## src/rtl/consumer_request_queue_if.sv

```systemverilog
// consumer_request_queue_if: consumer push ports and scheduler grant/request ports for the per-consumer queues
interface consumer_request_queue_if #(
    parameter int ADDR_WIDTH  = 4,
    parameter int VALUE_WIDTH = 8,
    parameter int NCONSUMERS  = 2,
    parameter int DEPTH       = 4
);
    localparam int REQ_WIDTH = ADDR_WIDTH + VALUE_WIDTH + 1;
    localparam int CNT_WIDTH = $clog2(DEPTH + 1);
    logic [NCONSUMERS-1:0]                  push_valid;
    logic [NCONSUMERS-1:0][ADDR_WIDTH-1:0]  push_addr;
    logic [NCONSUMERS-1:0][VALUE_WIDTH-1:0] push_value;
    logic [NCONSUMERS-1:0]                  push_ready;
    logic [NCONSUMERS-1:0][REQ_WIDTH-1:0]   requests;
    logic [NCONSUMERS-1:0]                  grant;
    logic [NCONSUMERS-1:0][CNT_WIDTH-1:0]   occupancy;
    modport master (
        output push_valid, push_addr, push_value, grant,
        input  push_ready, requests, occupancy
    );
    modport slave (
        input  push_valid, push_addr, push_value, grant,
        output push_ready, requests, occupancy
    );
endinterface

```

## src/rtl/consumer_request_queue.sv

```systemverilog
// consumer_request_queue: independent per-consumer FIFOs whose heads feed the round-robin scheduler
module consumer_request_queue #(
    parameter int ADDR_WIDTH  = 4,
    parameter int VALUE_WIDTH = 8,
    parameter int NCONSUMERS  = 2,
    parameter int DEPTH       = 4
) (
    input logic clk,
    input logic reset,
    consumer_request_queue_if.slave bus
);
    localparam int CNT_WIDTH   = $clog2(DEPTH + 1);
    localparam int PTR_WIDTH   = $clog2(DEPTH);
    localparam int ENTRY_WIDTH = ADDR_WIDTH + VALUE_WIDTH;
    genvar i;
    for (i = 0; i < NCONSUMERS; i++) begin : g_q
        logic [ENTRY_WIDTH-1:0] mem [DEPTH];
        logic [PTR_WIDTH-1:0]   rd_ptr, wr_ptr;
        logic [CNT_WIDTH-1:0]   count;
        logic                   ready, push, pop;
        // ready comes from registered count only, so a pop cannot free a slot for a same-cycle push
        assign ready = count != CNT_WIDTH'(DEPTH);
        assign push  = bus.push_valid[i] && ready;
        assign pop   = bus.grant[i] && (count != '0);
        assign bus.push_ready[i] = ready;
        assign bus.occupancy[i]  = count;
        assign bus.requests[i]   = (count != '0) ? {1'b1, mem[rd_ptr]} : '0;
        always_ff @(posedge clk) begin
            if (reset) begin
                rd_ptr <= '0;
                wr_ptr <= '0;
                count  <= '0;
            end else begin
                rd_ptr <= rd_ptr + PTR_WIDTH'(pop);
                wr_ptr <= wr_ptr + PTR_WIDTH'(push);
                count  <= count + CNT_WIDTH'(push) - CNT_WIDTH'(pop);
            end
        end
        always_ff @(posedge clk) begin
            if (push && !reset) mem[wr_ptr] <= {bus.push_addr[i], bus.push_value[i]};
        end
    end
endmodule
```

## src/flat_wrapper.sv

```systemverilog
// flat-port wrapper written by rule: the top's interface ports become plain ports
module consumer_request_queue_flat 
#(
    parameter int ADDR_WIDTH  = 4,
    parameter int VALUE_WIDTH = 8,
    parameter int NCONSUMERS  = 2,
    parameter int DEPTH       = 4
)
  (clk, reset, bus_push_valid, bus_push_addr, bus_push_value, bus_grant, bus_push_ready, bus_requests, bus_occupancy);
  consumer_request_queue_if #(.ADDR_WIDTH(ADDR_WIDTH), .VALUE_WIDTH(VALUE_WIDTH), .NCONSUMERS(NCONSUMERS), .DEPTH(DEPTH)) bus_i ();
  input logic clk;
  input logic reset;
  input wire logic [$bits(bus_i.push_valid)-1:0] bus_push_valid;
  input wire logic [$bits(bus_i.push_addr)-1:0] bus_push_addr;
  input wire logic [$bits(bus_i.push_value)-1:0] bus_push_value;
  input wire logic [$bits(bus_i.grant)-1:0] bus_grant;
  output wire logic [$bits(bus_i.push_ready)-1:0] bus_push_ready;
  output wire logic [$bits(bus_i.requests)-1:0] bus_requests;
  output wire logic [$bits(bus_i.occupancy)-1:0] bus_occupancy;
  assign bus_i.push_valid = bus_push_valid;
  assign bus_i.push_addr = bus_push_addr;
  assign bus_i.push_value = bus_push_value;
  assign bus_i.grant = bus_grant;
  assign bus_push_ready = bus_i.push_ready;
  assign bus_requests = bus_i.requests;
  assign bus_occupancy = bus_i.occupancy;
  consumer_request_queue #(.ADDR_WIDTH(ADDR_WIDTH), .VALUE_WIDTH(VALUE_WIDTH), .NCONSUMERS(NCONSUMERS), .DEPTH(DEPTH)) u_core (.clk(clk), .reset(reset), .bus(bus_i));
endmodule
```

## config.mk

```make
export PLATFORM = asap7
export DESIGN_NAME = consumer_request_queue_flat
export DESIGN_NICKNAME = d
export VERILOG_FILES = /design/src/rtl/consumer_request_queue_if.sv /design/src/rtl/consumer_request_queue.sv /design/src/flat_wrapper.sv
export SDC_FILE = /design/constraint.sdc
export NUM_CORES = 1
export LEC_CHECK = 0
export ABC_AREA = 1
export BUFFER_PORTS_ARGS = -buffer_cell BUFx4_ASAP7_75t_R
export CORE_ASPECT_RATIO = 1.75
export CORE_MARGIN = 2
export CORE_UTILIZATION = 53
export CORNER = TC
export CTS_CLUSTER_SIZE = 24
export DETAILED_ROUTE_END_ITERATION = 12
export GPL_TIMING_DRIVEN = 0
export PLACE_DENSITY_LB_ADDON = 0.3
export SYNTH_ARGS = -nofsm -noshare
export SYNTH_HDL_FRONTEND = slang
export SYNTH_SLANG_ARGS = --single-unit
```

## constraint.sdc

```tcl
# times in ps, capacitances in fF
create_clock -name clk -period 270 [get_ports clk]
set_input_delay 27 -clock clk [delete_from_list [all_inputs] [get_ports clk]]
set_output_delay 27 -clock clk [all_outputs]
set_load 0.5 [all_outputs]
```

* Word level (Yosys, flattened, before mapping)
Memory sizes are Yosys's and may differ from the RTL's. A register that Yosys moved wholly into a read port is not among the register bits.
Cells that the tools add are included.
** Operators by class
- $add $sub $neg :: 8
- Equality and inequality tests :: 2
- Mux-type cells :: 8
- Reductions and logical operators :: 9
** Operators with widths (count)
- $mux 13 :: 2
- $add 2x1->2 :: 4
- $add 3x1->3 :: 2
- $logic_and 1x1->1 :: 6
- $ne 3x3->1 const B :: 2
- $reduce_bool 3->1 :: 2
- $sub 3x1->3 :: 2
- $mux 1 :: 4
- $mux 2 :: 2
- $logic_not 1->1 :: 1
** Storage, ports and cells
- Flip-flop bits (word level) :: 14
- RAM bits :: 96
- Output and inout bits :: 34
- Logic and storage cells :: 35
- Memories :: 2
** Memory list
- u_core.g_q[0].mem :: words 4, bits a word 12, read ports 1, clocked after Yosys merged registers in 1, wr ports 1, line consumer_request_queue.sv:17 : logic [ENTRY_WIDTH-1:0] mem [DEPTH];
- u_core.g_q[1].mem :: words 4, bits a word 12, read ports 1, clocked after Yosys merged registers in 1, wr ports 1, line consumer_request_queue.sv:17

* Depth between registers and ports, before layout
Gate-level depths: netlist of the first run.
- Depth in word-level cells :: 5
- Gate-level depth with buffers :: 9
- Mapped depth without buffers :: 8

* Worst setup path after synthesis of the first run
OpenSTA, ideal clock, no wires.
- Kind :: register -> register
- From :: register u_core.g_q[1].count[1]
- To :: register u_core.g_q[1].count[1]
- Setup time :: 21.2 ps
- Arrival :: 254.1 ps
- Data required time :: 248.8 ps
- Slack :: -5.3 ps
- Stages on the path, launching flop included :: 8
- Buffers on the path :: 0
- Period minus slack after synthesis :: 275.3 ps
- Cell sequence :: DFFHQNx1 > NAND2x1 > OA21x2 > XOR2x2 > OR2x2 > INVx1 > FAx1 > NOR2x1
** Between the ends
- Word-level cells in the longest chain between the ends :: 4
- Elaborated cells on any way between the ends :: 6
** RTL lines
- start, declared :: line consumer_request_queue.sv:19 : logic [CNT_WIDTH-1:0] count;
- start signal, assigned :: line consumer_request_queue.sv:36 : count <= count + CNT_WIDTH'(push) - CNT_WIDTH'(pop);
- $ne 3x3->1 :: line consumer_request_queue.sv:22 : assign ready = count != CNT_WIDTH'(DEPTH);
- $logic_and 1x1->1 :: line consumer_request_queue.sv:23 : assign push = bus.push_valid[i] && ready;
- $add 3x1->3 :: line consumer_request_queue.sv:36
- $sub 3x1->3 * :: line consumer_request_queue.sv:36
Mark *: on every way between the ends. The rest lies on a longest branch, timed or not.
A chain may end at the register's enable or synchronous reset.

==> implementation parameters, run 1 <==
Parameter                              Value

STA
  Rel. slew slack ... 80.8%
  Setup clock skew after layout ... ~6.0 ps
  Setup repair after global routing missed its margin ... yes
  Fin crit period ... 298 ps
  Final setup fails ... 24
  Final clock period utilization by the worst path ... 110%
  Max Slew Vio Count ... 0
  WHS ... 1.80 ps
  Achievable clock frequency ... 3.35 GHz
  Transition time at the pin with the least slew margin ... around 61 ps
  Hold Vio Cnt, Final ... 0
  Worst Setup Slack, final ... -28.2 ps

Yosys
  Post-synthesis share of cell area spent on full adders, half adders and majority gates ... 0.271%
  Area share of the largest cell type after synthesis ... 42.6%
  Number of nets produced by synthesis ... 597
  Proportion of synthesized chip area in sequential cells ... 42.6%
  Synth area leaders ... DFFHQNx1_ASAP7_75t_R (43%), AO21x1_ASAP7_75t_R (19%), AOI21x1_ASAP7_75t_R (8.2%)
  Fraction of synthesized cell area in xor and xnor cells ... 1.07%
  Dominant cell type by area after synthesis ... DFFHQNx1_ASAP7_75t_R
  Cell variety after synth ... 24
  Number of warnings printed during yosys synthesis ... 1
  Area of the mapped netlist ... 75.2 sq um
  Main combinational cell family by area after synthesis ... compound AO/OA/AOI/OAI gates
  Synthesis-stage register bit count ... 110
  Area share of and/or/nand/nor cells after synthesis ... 10.3%
  Compound-gate portion of the synthesized area ... a little under two fifths
  Synthesized area per cell ... 0.133 sq um
  Post-synthesis instance total ... 566

Clock network
  Clock transition time at the flip-flop clock pins of the worst setup and hold paths ... around 33 ps
  Clock latency at the later pin of the worst-skew pair ... 69 ps
  Max Buffers Root-to-Sink ... 2
  Clock sink count ... 110
  TritonCTS clock tree ... built
  Total CTS buffers ... 9
  Htree depth ... 3
  Clock root buffer master ... BUFx4_ASAP7_75t_R

Run status
  Result of the run ... finished with violations
  Violated checks ... setup timing

Floorplanning
  Number of placement rows ... 57
  Ports ... 64
  Starting density of the core ... 54.9%
  Horiz. Die Dim ... 13.0 um
  Core region area ... around 140 sq um
  Die Y-Extent ... 19.8 um
  Area enclosed by the die boundary ... ~260 sq um

Setup path
  Crit. End Element ... primary output
  Critical Path AT ... 271 ps
  Required time reported for the critical path endpoint ... between 200 and 250 ps
  Setup Crit Path Kind ... flip-flop to primary output
  Critical path peak fanout ... 5
  Worst Setup Start Kind ... flip-flop

Detailed routing
  Routed length per placed instance ... 2.09 um
  Via count ... 5645
  DRC ... 0
  Iter 0 DRT Violations ... between 100 and 150
  Overall routed net length ... 1750 um
  Count of antenna-violating nets left after detailed routing ... 0
  Number of iterations in the first detailed-routing pass ... 3
  Post-DR vias/cell ... 6.77

Final layout
  Final net count ... 746
  Count of fill cells added during filler insertion ... approximately 670
  Cell area after layout ... 96.9 sq um
  Area growth from synthesis to final layout ... 28.8%
  Post-route non-filler standard cell count ... around 830
  Final cell utilization of the core ... 70.7%
  Antenna cells ... 0
  Fraction of final layout cells sized beyond drive strength 1 ... 35.0%

Global route
  Global-route wire length before repair ... about 2700 um
  Pin count of the biggest net entering global routing ... 20
  Total congestion overflow ... 0
  Vias in the first global route ... 5467
  Global-route usage over all layers ... between 8 and 9%

Power and ir drop
  Cell Pwr Density ... between 20000 and 25000 nW/um^2
  Sum of internal, switching and leakage power ... ~2.1 mW
  Worst vdd ir ... around 0.0065 V
  Reported leakage power ... 93.3 nW

Placement
  Final estimated routing congestion in global placement ... 0.559
  Placed Instances ... 743
  Area after detailed placement ... 85.0 sq um
  Detail Placement HPWL ... 1300 um
  Port Buf Inserts ... 63

Run
  Max-cap violations ... 0

Worst hold path
  Type of the tightest min-delay check ... input port to flip-flop
## state kept, by name, indices dropped and copies added, names as in the netlist
register and count:
u_core.g_q.count 6, u_core.g_q.mem 96, u_core.g_q.rd_ptr 4, u_core.g_q.wr_ptr 4
## cells in the mapped netlist
cell	instances
AO21x1_ASAP7_75t_R	160
DFFHQNx1_ASAP7_75t_R	110
AOI21x1_ASAP7_75t_R	53
OAI21x1_ASAP7_75t_R	51
NOR2x1_ASAP7_75t_R	46
INVx1_ASAP7_75t_R	33
NAND2x1_ASAP7_75t_R	26
BUFx2_ASAP7_75t_R	23
OA21x2_ASAP7_75t_R	19
BUFx3_ASAP7_75t_R	9
BUFx6f_ASAP7_75t_R	9
AND3x1_ASAP7_75t_R	7
XOR2x2_ASAP7_75t_R	4
BUFx12f_ASAP7_75t_R	3
OR3x1_ASAP7_75t_R	3
INVx2_ASAP7_75t_R	2
AOI211x1_ASAP7_75t_R	1
FAx1_ASAP7_75t_R	1
NAND2x2_ASAP7_75t_R	1
NOR2x2_ASAP7_75t_R	1
OR2x2_ASAP7_75t_R	1
OR4x1_ASAP7_75t_R	1
OR5x1_ASAP7_75t_R	1
XNOR2x2_ASAP7_75t_R	1
## cells in the final DEF, fill, tap and decap left out, types with 2 or more instances in the layout
cell type	Yosys	final
NAND2x1_ASAP7_75t_R	26	21
XOR2x2_ASAP7_75t_R	4	4
OR3x1_ASAP7_75t_R	3	3
DFFHQNx1_ASAP7_75t_R	110	109
INVx1_ASAP7_75t_R	33	22
BUFx4_ASAP7_75t_R	0	45
OAI21x1_ASAP7_75t_R	51	51
INVx2_ASAP7_75t_R	2	10
NAND2x2_ASAP7_75t_R	1	6
BUFx2_ASAP7_75t_R	23	40
INVx5_ASAP7_75t_R	0	2
INVx3_ASAP7_75t_R	0	3
NOR2x2_ASAP7_75t_R	1	9
INVx6_ASAP7_75t_R	0	2
OA21x2_ASAP7_75t_R	19	19
AOI21x1_ASAP7_75t_R	53	53
BUFx6f_ASAP7_75t_R	9	28
AND3x1_ASAP7_75t_R	7	7
BUFx3_ASAP7_75t_R	9	44
BUFx24_ASAP7_75t_R	0	2
BUFx12f_ASAP7_75t_R	3	6
AO21x1_ASAP7_75t_R	160	160
BUFx4f_ASAP7_75t_R	0	28
NOR2x1_ASAP7_75t_R	46	38
## path summary, 6_finish.rpt
check                          startpoint                 endpoint  slack, ps  cells after the start
setup / recovery  u_core.g_q[1].rd_ptr[0]         bus_requests[23]        -28                      6
setup reg to reg   u_core.g_q[1].count[0]   u_core.g_q[1].count[1]          2                      7
hold / removal          bus_push_value[3]  u_core.g_q[0].mem[2][3]          2                      4
hold reg to reg   u_core.g_q[0].mem[0][5]  u_core.g_q[0].mem[0][5]         52                      1
## cell families (layout without fill, tap and decap cells)
logic type	Yosys count	in the layout
AO/OA/AOI/OAI	284	284
XOR/XNOR	5	5
AND/OR/NAND/NOR	87	87
adder cells (fa/ha/maj)	1	1
buffers and inverters	79	233
flip-flops	110	110
## timing repair
item	4_1_cts	5_1_grt
hold buffers	26	8
setup buffers	23	15
gates cloned	2	2
pin swaps	3	14
setup endpoints to repair	114	86
endpoints found under the hold margin	98	8
resized for setup	84	28
## worst max-delay path, cell delays in order (launching register included)
cell and delay, ps:
DFFHQNx2_ASAP7_75t_R 74, INVx3_ASAP7_75t_R 20, BUFx6f_ASAP7_75t_R 24, AO21x1_ASAP7_75t_R 22
AO21x1_ASAP7_75t_R 25, AOI21x1_ASAP7_75t_R 15, BUFx4f_ASAP7_75t_R 20
## stage by stage
stage,setup TNS [ps],setup slack (ps)
2_1_floorplan,-6.77,-4.01
3_3_place_gp,-596,-17.0
3_5_place_dp,-664,-18.3
4_1_cts,-465,-24.9
5_1_grt,-727,-36.4
6_report,-491,-28.2
## cell type report
cell class | count | area (sq um) | share of cell area, %
plain buffers | 43 | 5.60 | 5.78
clock buffers | 11 | 1.79 | 1.85
clock inverters | 5 | 0.744 | 0.767
inverters | 35 | 1.81 | 1.87
multi-input cells | 377 | 37.8 | 39.0
flip-flops and latches | 110 | 32.1 | 33.1
well taps | 114 | 3.32 | 3.43
repair buffers | 139 | 13.8 | 14.2
## per-layer routing
metal	up-vias	routed length, um	part of all wire [%]	GRT usage [%]
M6	0	0	0	0
M5	0	48	2.8	1.99
M2	3099	515	30	14.1
M7	-	0	0	0
M3	285	1050	60	20.5
M1	2218	-	-	-
M4	43	128	7.3	2.06
## report_power, final
group	internal (mW)	switching [mW]
sequential	0.790	0.108
clock	0.147	0.175
combinational	0.463	0.373
Note: power is estimated with default switching activity, not from simulation.
==> run 2: changes to the inputs <==
Settings changed: RECOVER_POWER set to 25.
==> run 2 against run 1 <==
Compared with the run above:
- the flow still finishes with violations (setup timing)
- fmax is the same
- utilization is essentially flat
- sequential share of layout area is essentially flat
- power is essentially flat
- final cell count is the same
- wire length is the same
- non-clock buffer count is the same
- first-iteration DRC count is the same
- count of clock-buffer cells in the layout is the same
- combinational power is essentially flat
- global-route usage is the same
==> implementation parameters, run 2 (synthesis gave the netlist of run 1 again) <==
Parameter                              Value

Power and ir drop
  Reported leakage power ... 93.3 nW (about the same)
  Worst vdd ir ... 0.00645 V (about the same)
  Sequential group share of total power ... 43.7% (about the same)
  Sum of internal, switching and leakage power ... 2.06 mW (about the same)
  Fraction of power consumed by the clock network ... 15.6% (about the same)
  Int Power ... 1.40 mW (about the same)
  Sw Pwr ... 0.656 mW (about the same)
  Net Sw Frac ... 31.9% (about the same)
  Cell Pwr Density ... 21200 nW/um^2 (about the same)
  Gate power share ... 40.7% (about the same)

STA
  Final setup fails ... 24 (unchanged)
  Max Slew Vio Count ... 0 (unchanged)
  Setup repair after global routing missed its margin ... yes
  Worst Setup Slack, final ... -28.2 ps (unchanged)
  Transition time at the pin with the least slew margin ... 95.2 ps (+33.7 ps)
  Final clock period utilization by the worst path ... 110% (unchanged)
  Setup clock skew after layout ... 6.04 ps (unchanged)
  Rel. slew slack ... 70.3% (-11 points)
  Achievable clock frequency ... 3.35 GHz (unchanged)
  Fin crit period ... 298 ps (unchanged)
  Hold Vio Cnt, Final ... 0 (unchanged)

Global route
  Global-route usage over all layers ... 8.16% (unchanged)
  Total congestion overflow ... 0 (unchanged)
  Vias in the first global route ... 5467 (unchanged)
  Global-route wire length before repair ... 2720 um (unchanged)
  Pin count of the biggest net entering global routing ... 20 (unchanged)

Final layout
  Count of fill cells added during filler insertion ... 670 (+0.15%)
  Antenna cells ... 0 (unchanged)
  Top reg by flops ... u_core.g_q.mem
  Regs by FF count ... u_core.g_q.mem (96), u_core.g_q.count (6)
  Leading cell type in the layout, fill and taps excluded ... AO21x1_ASAP7_75t_R
  Fraction of final layout cells sized beyond drive strength 1 ... 34.9% (-0.14 points)
  Area growth from synthesis to final layout ... 28.8% (about the same)
  Flip-flop count of the largest register after layout ... 96 (unchanged)
  Commonest non-fill, non-tap cells in the layout ... AO21x1_ASAP7_75t_R (160), DFFHQNx1_ASAP7_75t_R (109), AOI21x1_ASAP7_75t_R (53), OAI21x1_ASAP7_75t_R (51), BUFx4_ASAP7_75t_R (45)
  Post-route non-filler standard cell count ... 834 (unchanged)
  Final net count ... 746 (unchanged)

Run status
  Violated checks ... setup timing
  Result of the run ... finished with violations

Clock network
  Total CTS buffers ... 9 (unchanged)
  Clock root buffer master ... BUFx4_ASAP7_75t_R
  Htree depth ... 3 (unchanged)
  Clock sink count ... 110 (unchanged)
  Clock latency at the later pin of the worst-skew pair ... 69 ps (about the same)
  TritonCTS clock tree ... built
  Max Buffers Root-to-Sink ... 2 (unchanged)
  Clock transition time at the flip-flop clock pins of the worst setup and hold paths ... 33 ps (about the same)

Setup path
  Kind of cell adding the most delay to the critical path ... flip-flops
  Combined buffer and inverter count along the critical path ... 3 (unchanged)
  Cell repeated most along the worst path ... AO21x1_ASAP7_75t_R
  Setup Crit Path Kind ... flip-flop to primary output
  Cell-by-cell trace of the critical path ... INVx3, BUFx6f, AO21x1, AO21x1, AOI21x1, BUFx4f
  Biggest cell delay along the critical path ... 74 ps (about the same)
  Required time reported for the critical path endpoint ... 243 ps (about the same)
  Source of the critical timing path ... u_core.g_q[1].rd_ptr[0]
  Source of the worst register-to-register timing path ... u_core.g_q[1].count[0]
  Crit. End Element ... primary output
  Critical Path AT ... 271 ps (about the same)
  Critical path peak fanout ... 5 (unchanged)
  Worst Setup Start Kind ... flip-flop
  Cell with the biggest individual delay on the critical path ... DFFHQNx2_ASAP7_75t_R

Worst hold path
  Start point of the worst min-delay path ... bus_push_value[3]
  Type of the tightest min-delay check ... input port to flip-flop

Floorplanning
  Die Y-Extent ... 19.8 um (unchanged)
  Starting density of the core ... 54.9% (unchanged)
  Horiz. Die Dim ... 13.0 um (unchanged)
  Number of placement rows ... 57 (unchanged)
  Area enclosed by the die boundary ... 257 sq um (unchanged)
  Core region area ... 137 sq um (unchanged)
  Ports ... 64 (unchanged)

Detailed routing
  Number of iterations in the first detailed-routing pass ... 3 (unchanged)
  Post-DR vias/cell ... 6.77 (unchanged)
  Count of antenna-violating nets left after detailed routing ... 0 (unchanged)
  Overall routed net length ... 1750 um (unchanged)
  Routed length per placed instance ... 2.09 um (unchanged)
  Iter 0 DRT Violations ... 104 (unchanged)
  DRC ... 0 (unchanged)
  Via count ... 5645 (unchanged)

Placement
  Worst setup slack before clock tree synthesis ... -18.3 ps (unchanged)
  Final estimated routing congestion in global placement ... 0.559 (unchanged)
  Detail Placement HPWL ... 1300 um (unchanged)
  Port Buf Inserts ... 63 (unchanged)
  Placed Instances ... 743 (unchanged)

Run
  Max-cap violations ... 0 (unchanged)
[run 2: cell count changes in the layout (fill, tap and decap cells not counted)]
cell,delta
INVx1_ASAP7_75t_R,+1
INVx2_ASAP7_75t_R,-1
[run 2: power groups by stage]
stage | Combinational [mW] | Sequential (mW) | Clock (mW)
2_1_floorplan | 0.558 | 0.909 | 0
3_3_place_gp | 0.719 | 0.919 | 0
3_5_place_dp | 0.729 | 0.924 | 0
4_1_cts | 0.808 | 0.898 | 0.323
5_1_grt | 0.876 | 0.908 | 0.338
6_report | 0.836 | 0.898 | 0.321
[run 2: final cells by class]
class                      instances  area [sq um]  area share, %
clock buffer                      11          1.79           1.85
clock inverter                     5         0.744          0.767
sequential                       110          32.1           33.1
inverter                          35          1.79           1.85
buffer                            43          5.60           5.78
timing repair buffer             139          13.8           14.2
tap                              114          3.32           3.43
multi-input combinational        377          37.8           39.0
[run 2: worst register-to-register path: stages (launching register included)]
cell	delay, ps
DFFHQNx1_ASAP7_75t_R	68
NAND2x2_ASAP7_75t_R	27
OA21x2_ASAP7_75t_R	32
XOR2x2_ASAP7_75t_R	30
OR2x2_ASAP7_75t_R	26
INVx2_ASAP7_75t_R	11
FAx1_ASAP7_75t_R	48
NOR2x1_ASAP7_75t_R	15
[run 2: repair_timing]
action / CTS / global route
setup buffers: 23 / 15
endpoints found under the hold margin: 98 / 8
cloned: 2 / 2
pin swaps: 3 / 14
hold buffers: 26 / 8
setup endpoints to repair: 114 / 86
resized for setup: 84 / 28
[run 2: through the flow]
step	setup TNS, ps	cell area [sq um]	utilization, %	hold slack (ps)
finish	-491	96.9	70.7	1.80
detailed placement	-664	85.0	62.0	53.1
CTS	-465	93.6	68.2	0.419
floorplan	-6.77	75.2	-	33.1
global route	-727	96.9	70.7	0.0821
global placement	-596	85.0	62.0	52.4
[run 2: final timing paths]
path | end | slack (ps) | cells after the start
worst max-delay path | bus_requests[23] | -28 | 6
worst min-delay path | u_core.g_q[0].mem[2][3] | 2 | 4
worst max register to register | u_core.g_q[1].count[1] | 2 | 7
worst min register to register | u_core.g_q[0].mem[0][5] | 52 | 1
[run 2: routing by layer]
metal | global-route usage, % | routed length (um) | vias to the layer above
M1 | - | - | 2218
M2 | 14.1 | 515 | 3099
M3 | 20.5 | 1050 | 285
M4 | 2.06 | 128 | 43
M5 | 1.99 | 48 | 0
M6 | 0 | 0 | 0
M7 | 0 | 0 | -
==> run 3: changes to the inputs <==
Settings changed: CORE_ASPECT_RATIO 1.75 to 0.8, PLACE_DENSITY set to 0.78, PLACE_DENSITY_LB_ADDON 0.3 to not set.
==> run 3 against run 2 <==
Compared with the run above:
- the run still ends with setup timing unresolved
- sequential cell count did not move
- setup slack better by 2.2 ps
- global-route usage is 0.30 points lower
- power decreased by 1.9%
- first-iteration DRC count decreased by 8.7%
- wire length fell by 2.0%
- utilization shrank 0.14 points
- non-clock buffer count is 1 higher
- final area down 1.2%
- critical path type unchanged
- largest cell class unchanged
- largest power group unchanged
==> implementation parameters, run 3 (synthesis gave the netlist of run 1 again) <==
Parameter                              Value

Run status
  Result of the run ... finished with violations
  Violated checks ... setup timing

Global route
  Vias in the first global route ... 5205 (-4.8%)
  Total congestion overflow ... 0 (unchanged)
  M2 routing resource usage after global routing ... 18.3% (+4.1 points)
  Pin count of the biggest net entering global routing ... 17 (-15%)
  Grt M4 use ... 2.97% (+0.91 points)
  M3 Usage GRT ... 15.2% (-5.4 points)
  Global-route wire length before repair ... 2620 um (-3.5%)
  Grt peak-use layer ... M2
  Global-route usage over all layers ... 7.87% (-0.30 points)

STA
  Final setup fails ... 36 (+50%)
  Achievable clock frequency ... 3.38 GHz (+0.74%)
  Total negative slack for setup checks ... -601 ps (-110 ps)
  Max Slew Vio Count ... 0 (unchanged)
  Rel. slew slack ... 69.3% (-0.98 points)
  Final clock period utilization by the worst path ... 110% (-0.82 points)
  Hold Vio Cnt, Final ... 0 (unchanged)
  Transition time at the pin with the least slew margin ... 98.3 ps (+3.13 ps)
  Worst Setup Slack, final ... -26.0 ps (+2.20 ps)
  Setup clock skew after layout ... 5.42 ps (-0.622 ps)
  Fin crit period ... 296 ps (-2.20 ps)
  Setup repair after global routing missed its margin ... yes

Floorplanning
  Number of placement rows ... 38 (-33%)
  Core region area ... 136 sq um (-1.0%)
  Area enclosed by the die boundary ... 254 sq um (-1.2%)
  Horiz. Die Dim ... 17.3 um (+33%)
  Starting density of the core ... 55.4% (+0.56 points)
  Ports ... 64 (unchanged)
  Die Y-Extent ... 14.7 um (-26%)

Setup path
  Worst Setup Start Kind ... flip-flop
  Source of the worst register-to-register timing path ... u_core.g_q[0].count[1]
  Cell with the biggest individual delay on the critical path ... DFFHQNx2_ASAP7_75t_R
  Kind of cell adding the most delay to the critical path ... flip-flops
  Cell-by-cell trace of the critical path ... INVx3, BUFx6f, AO21x1, AO21x1, AOI21x1, BUFx4
  Required time reported for the critical path endpoint ... 243 ps (about the same)
  Biggest cell delay along the critical path ... 75 ps (about the same)
  Crit. End Element ... primary output
  Critical Path AT ... 269 ps (-2 ps)
  Combined buffer and inverter count along the critical path ... 3 (unchanged)
  Source of the critical timing path ... u_core.g_q[1].rd_ptr[0]
  Cell repeated most along the worst path ... AO21x1_ASAP7_75t_R
  Critical path peak fanout ... 7 (+2)
  Setup Crit Path Kind ... flip-flop to primary output

Clock network
  Clock sink count ... 110 (unchanged)
  Total CTS buffers ... 9 (unchanged)
  Max Buffers Root-to-Sink ... 2 (unchanged)
  TritonCTS clock tree ... built
  Clock latency at the later pin of the worst-skew pair ... 68 ps (about the same)
  Clock root buffer master ... BUFx4_ASAP7_75t_R
  Clock transition time at the flip-flop clock pins of the worst setup and hold paths ... 31 ps (-2 ps)
  Htree depth ... 3 (unchanged)

Power and ir drop
  Gate power share ... 40.8% (about the same)
  Sw Pwr ... 0.629 mW (-4.2%)
  Reported leakage power ... 93.6 nW (+0.34%)
  Fraction of power consumed by the clock network ... 14.7% (-0.9 points)
  Int Power ... 1.39 mW (-0.87%)
  Cell Pwr Density ... 21100 nW/um^2 (-0.73%)
  Sequential group share of total power ... 44.6% (+0.9 points)
  Sum of internal, switching and leakage power ... 2.02 mW (-1.9%)
  Worst vdd ir ... 0.00740 V (+15%)
  Net Sw Frac ... 31.2% (-0.73 points)

Final layout
  Flip-flop count of the largest register after layout ... 96 (unchanged)
  Post-route non-filler standard cell count ... 797 (-4.4%)
  Fraction of final layout cells sized beyond drive strength 1 ... 35.5% (+0.65 points)
  Area growth from synthesis to final layout ... 27.3%
  Antenna cells ... 0 (unchanged)
  Count of fill cells added during filler insertion ... 665 (-0.75%)
  FF+latch area ... 32.1 sq um (unchanged)
  Commonest non-fill, non-tap cells in the layout ... AO21x1_ASAP7_75t_R (160), DFFHQNx1_ASAP7_75t_R (109), BUFx4_ASAP7_75t_R (54), AOI21x1_ASAP7_75t_R (53), OAI21x1_ASAP7_75t_R (51)
  Final net count ... 747 (+0.13%)
  Footprint of the multi-input gates ... 38.2 sq um (+1.1%)
  Top reg by flops ... u_core.g_q.mem
  Leading cell type in the layout, fill and taps excluded ... AO21x1_ASAP7_75t_R
  Regs by FF count ... u_core.g_q.mem (96), u_core.g_q.count (6)

Worst hold path
  Type of the tightest min-delay check ... input port to flip-flop
  Start point of the worst min-delay path ... bus_push_value[3]

Placement
  Detail Placement HPWL ... 1190 um (-8.5%)
  Final estimated routing congestion in global placement ... 0.581 (+3.8%)
  Port Buf Inserts ... 63 (unchanged)
  Placed Instances ... 705 (-5.1%)

Detailed routing
  Iter 0 DRT Violations ... 95 (-8.7%)
  Overall routed net length ... 1710 um (-2.0%)
  Count of antenna-violating nets left after detailed routing ... 0 (unchanged)
  Routed length per placed instance ... 2.15 um (+2.5%)
  Post-DR vias/cell ... 7.17 (+6.0%)
  DRC ... 0 (unchanged)
  Number of iterations in the first detailed-routing pass ... 3 (unchanged)
  Via count ... 5718 (+1.3%)

Run
  Max-cap violations ... 0 (unchanged)
==> run 3: changes by cell type in the layout (fill, tap and decap cells not counted), moves of 2 or more <==
cell | previous run | this run
BUFx4_ASAP7_75t_R | 45 | 54
BUFx4f_ASAP7_75t_R | 28 | 20
NOR2x1_ASAP7_75t_R | 38 | 32
NOR2x2_ASAP7_75t_R | 9 | 15
INVx2_ASAP7_75t_R | 9 | 4
BUFx2_ASAP7_75t_R | 40 | 44
INVx1_ASAP7_75t_R | 23 | 26
BUFx10_ASAP7_75t_R | 0 | 2
BUFx6f_ASAP7_75t_R | 28 | 26
INVx3_ASAP7_75t_R | 3 | 5
INVx5_ASAP7_75t_R | 2 | 0
==> run 3: per-stage QoR <==
stage | setup WS [ps] | util [%] | hold WS (ps) | cell area, sq um
finish | -26.0 | 70.5 | 2.95 | 95.7
global route | -36.8 | 70.5 | 1.17 | 95.7
CTS | -24.7 | 67.3 | 0.448 | 91.4
detailed placement | -18.0 | 61.8 | 52.8 | 83.9
global placement | -13.9 | 61.8 | 52.5 | 83.9
floorplan | -4.01 | - | 33.1 | 75.2
==> run 3: layout make-up <==
class	count	area share (%)
plain buffers	43	6.06
clock buffers	15	2.07
clock inverters	1	0.0762
inverters	35	1.86
multi-input cells	377	39.9
flip-flops and latches	110	33.5
well taps	76	2.32
repair buffers	140	14.2
==> run 3: metal layers <==
layer  wire length [um]  up-vias  part of all wire, %
M1                    -     2220                    -
M2                  672     3074                   39
M3                  804      371                   47
M4                  182       53                   11
M5                   51        0                  3.0
M6                    0        0                    0
M7                    0        -                    0
==> run 3: path summary, 6_finish.rpt <==
path / depth (start not counted) / slack, ps / to
setup / recovery: 6 / -26 / bus_requests[20]
hold / removal: 4 / 3 / u_core.g_q[0].mem[0][3]
setup reg to reg: 10 / -9 / u_core.g_q[0].mem[1][9]
hold reg to reg: 1 / 51 / u_core.g_q[0].mem[0][7]
==> run 3: power groups by stage <==
stage	Sequential (mW)	Combinational, mW	Clock, mW
after floorplan	0.909	0.558	0
after global placement	0.919	0.715	0
after detailed placement	0.924	0.725	0
after CTS	0.898	0.788	0.297
after global routing	0.909	0.864	0.309
final	0.899	0.822	0.295
==> run 3: repair_timing <==
item                                   4_1_cts  5_1_grt
setup buffers                               23       20
hold buffers                                24        7
resized for setup                           65       43
gates cloned                                 1        3
endpoints found under the hold margin       86       10
setup endpoints to repair                  103       83
pin swaps                                    4       16
==> run 3: worst reg2reg max path, stage delays in order (launching register included) <==
cell and delay (ps):
DFFHQNx1_ASAP7_75t_R 59, BUFx3_ASAP7_75t_R 25, NAND2x2_ASAP7_75t_R 16, OAI21x1_ASAP7_75t_R 18
BUFx4_ASAP7_75t_R 34, NOR2x2_ASAP7_75t_R 15, AND3x1_ASAP7_75t_R 31, BUFx6f_ASAP7_75t_R 21
BUFx12f_ASAP7_75t_R 19, NOR2x1_ASAP7_75t_R 13, AO21x1_ASAP7_75t_R 24
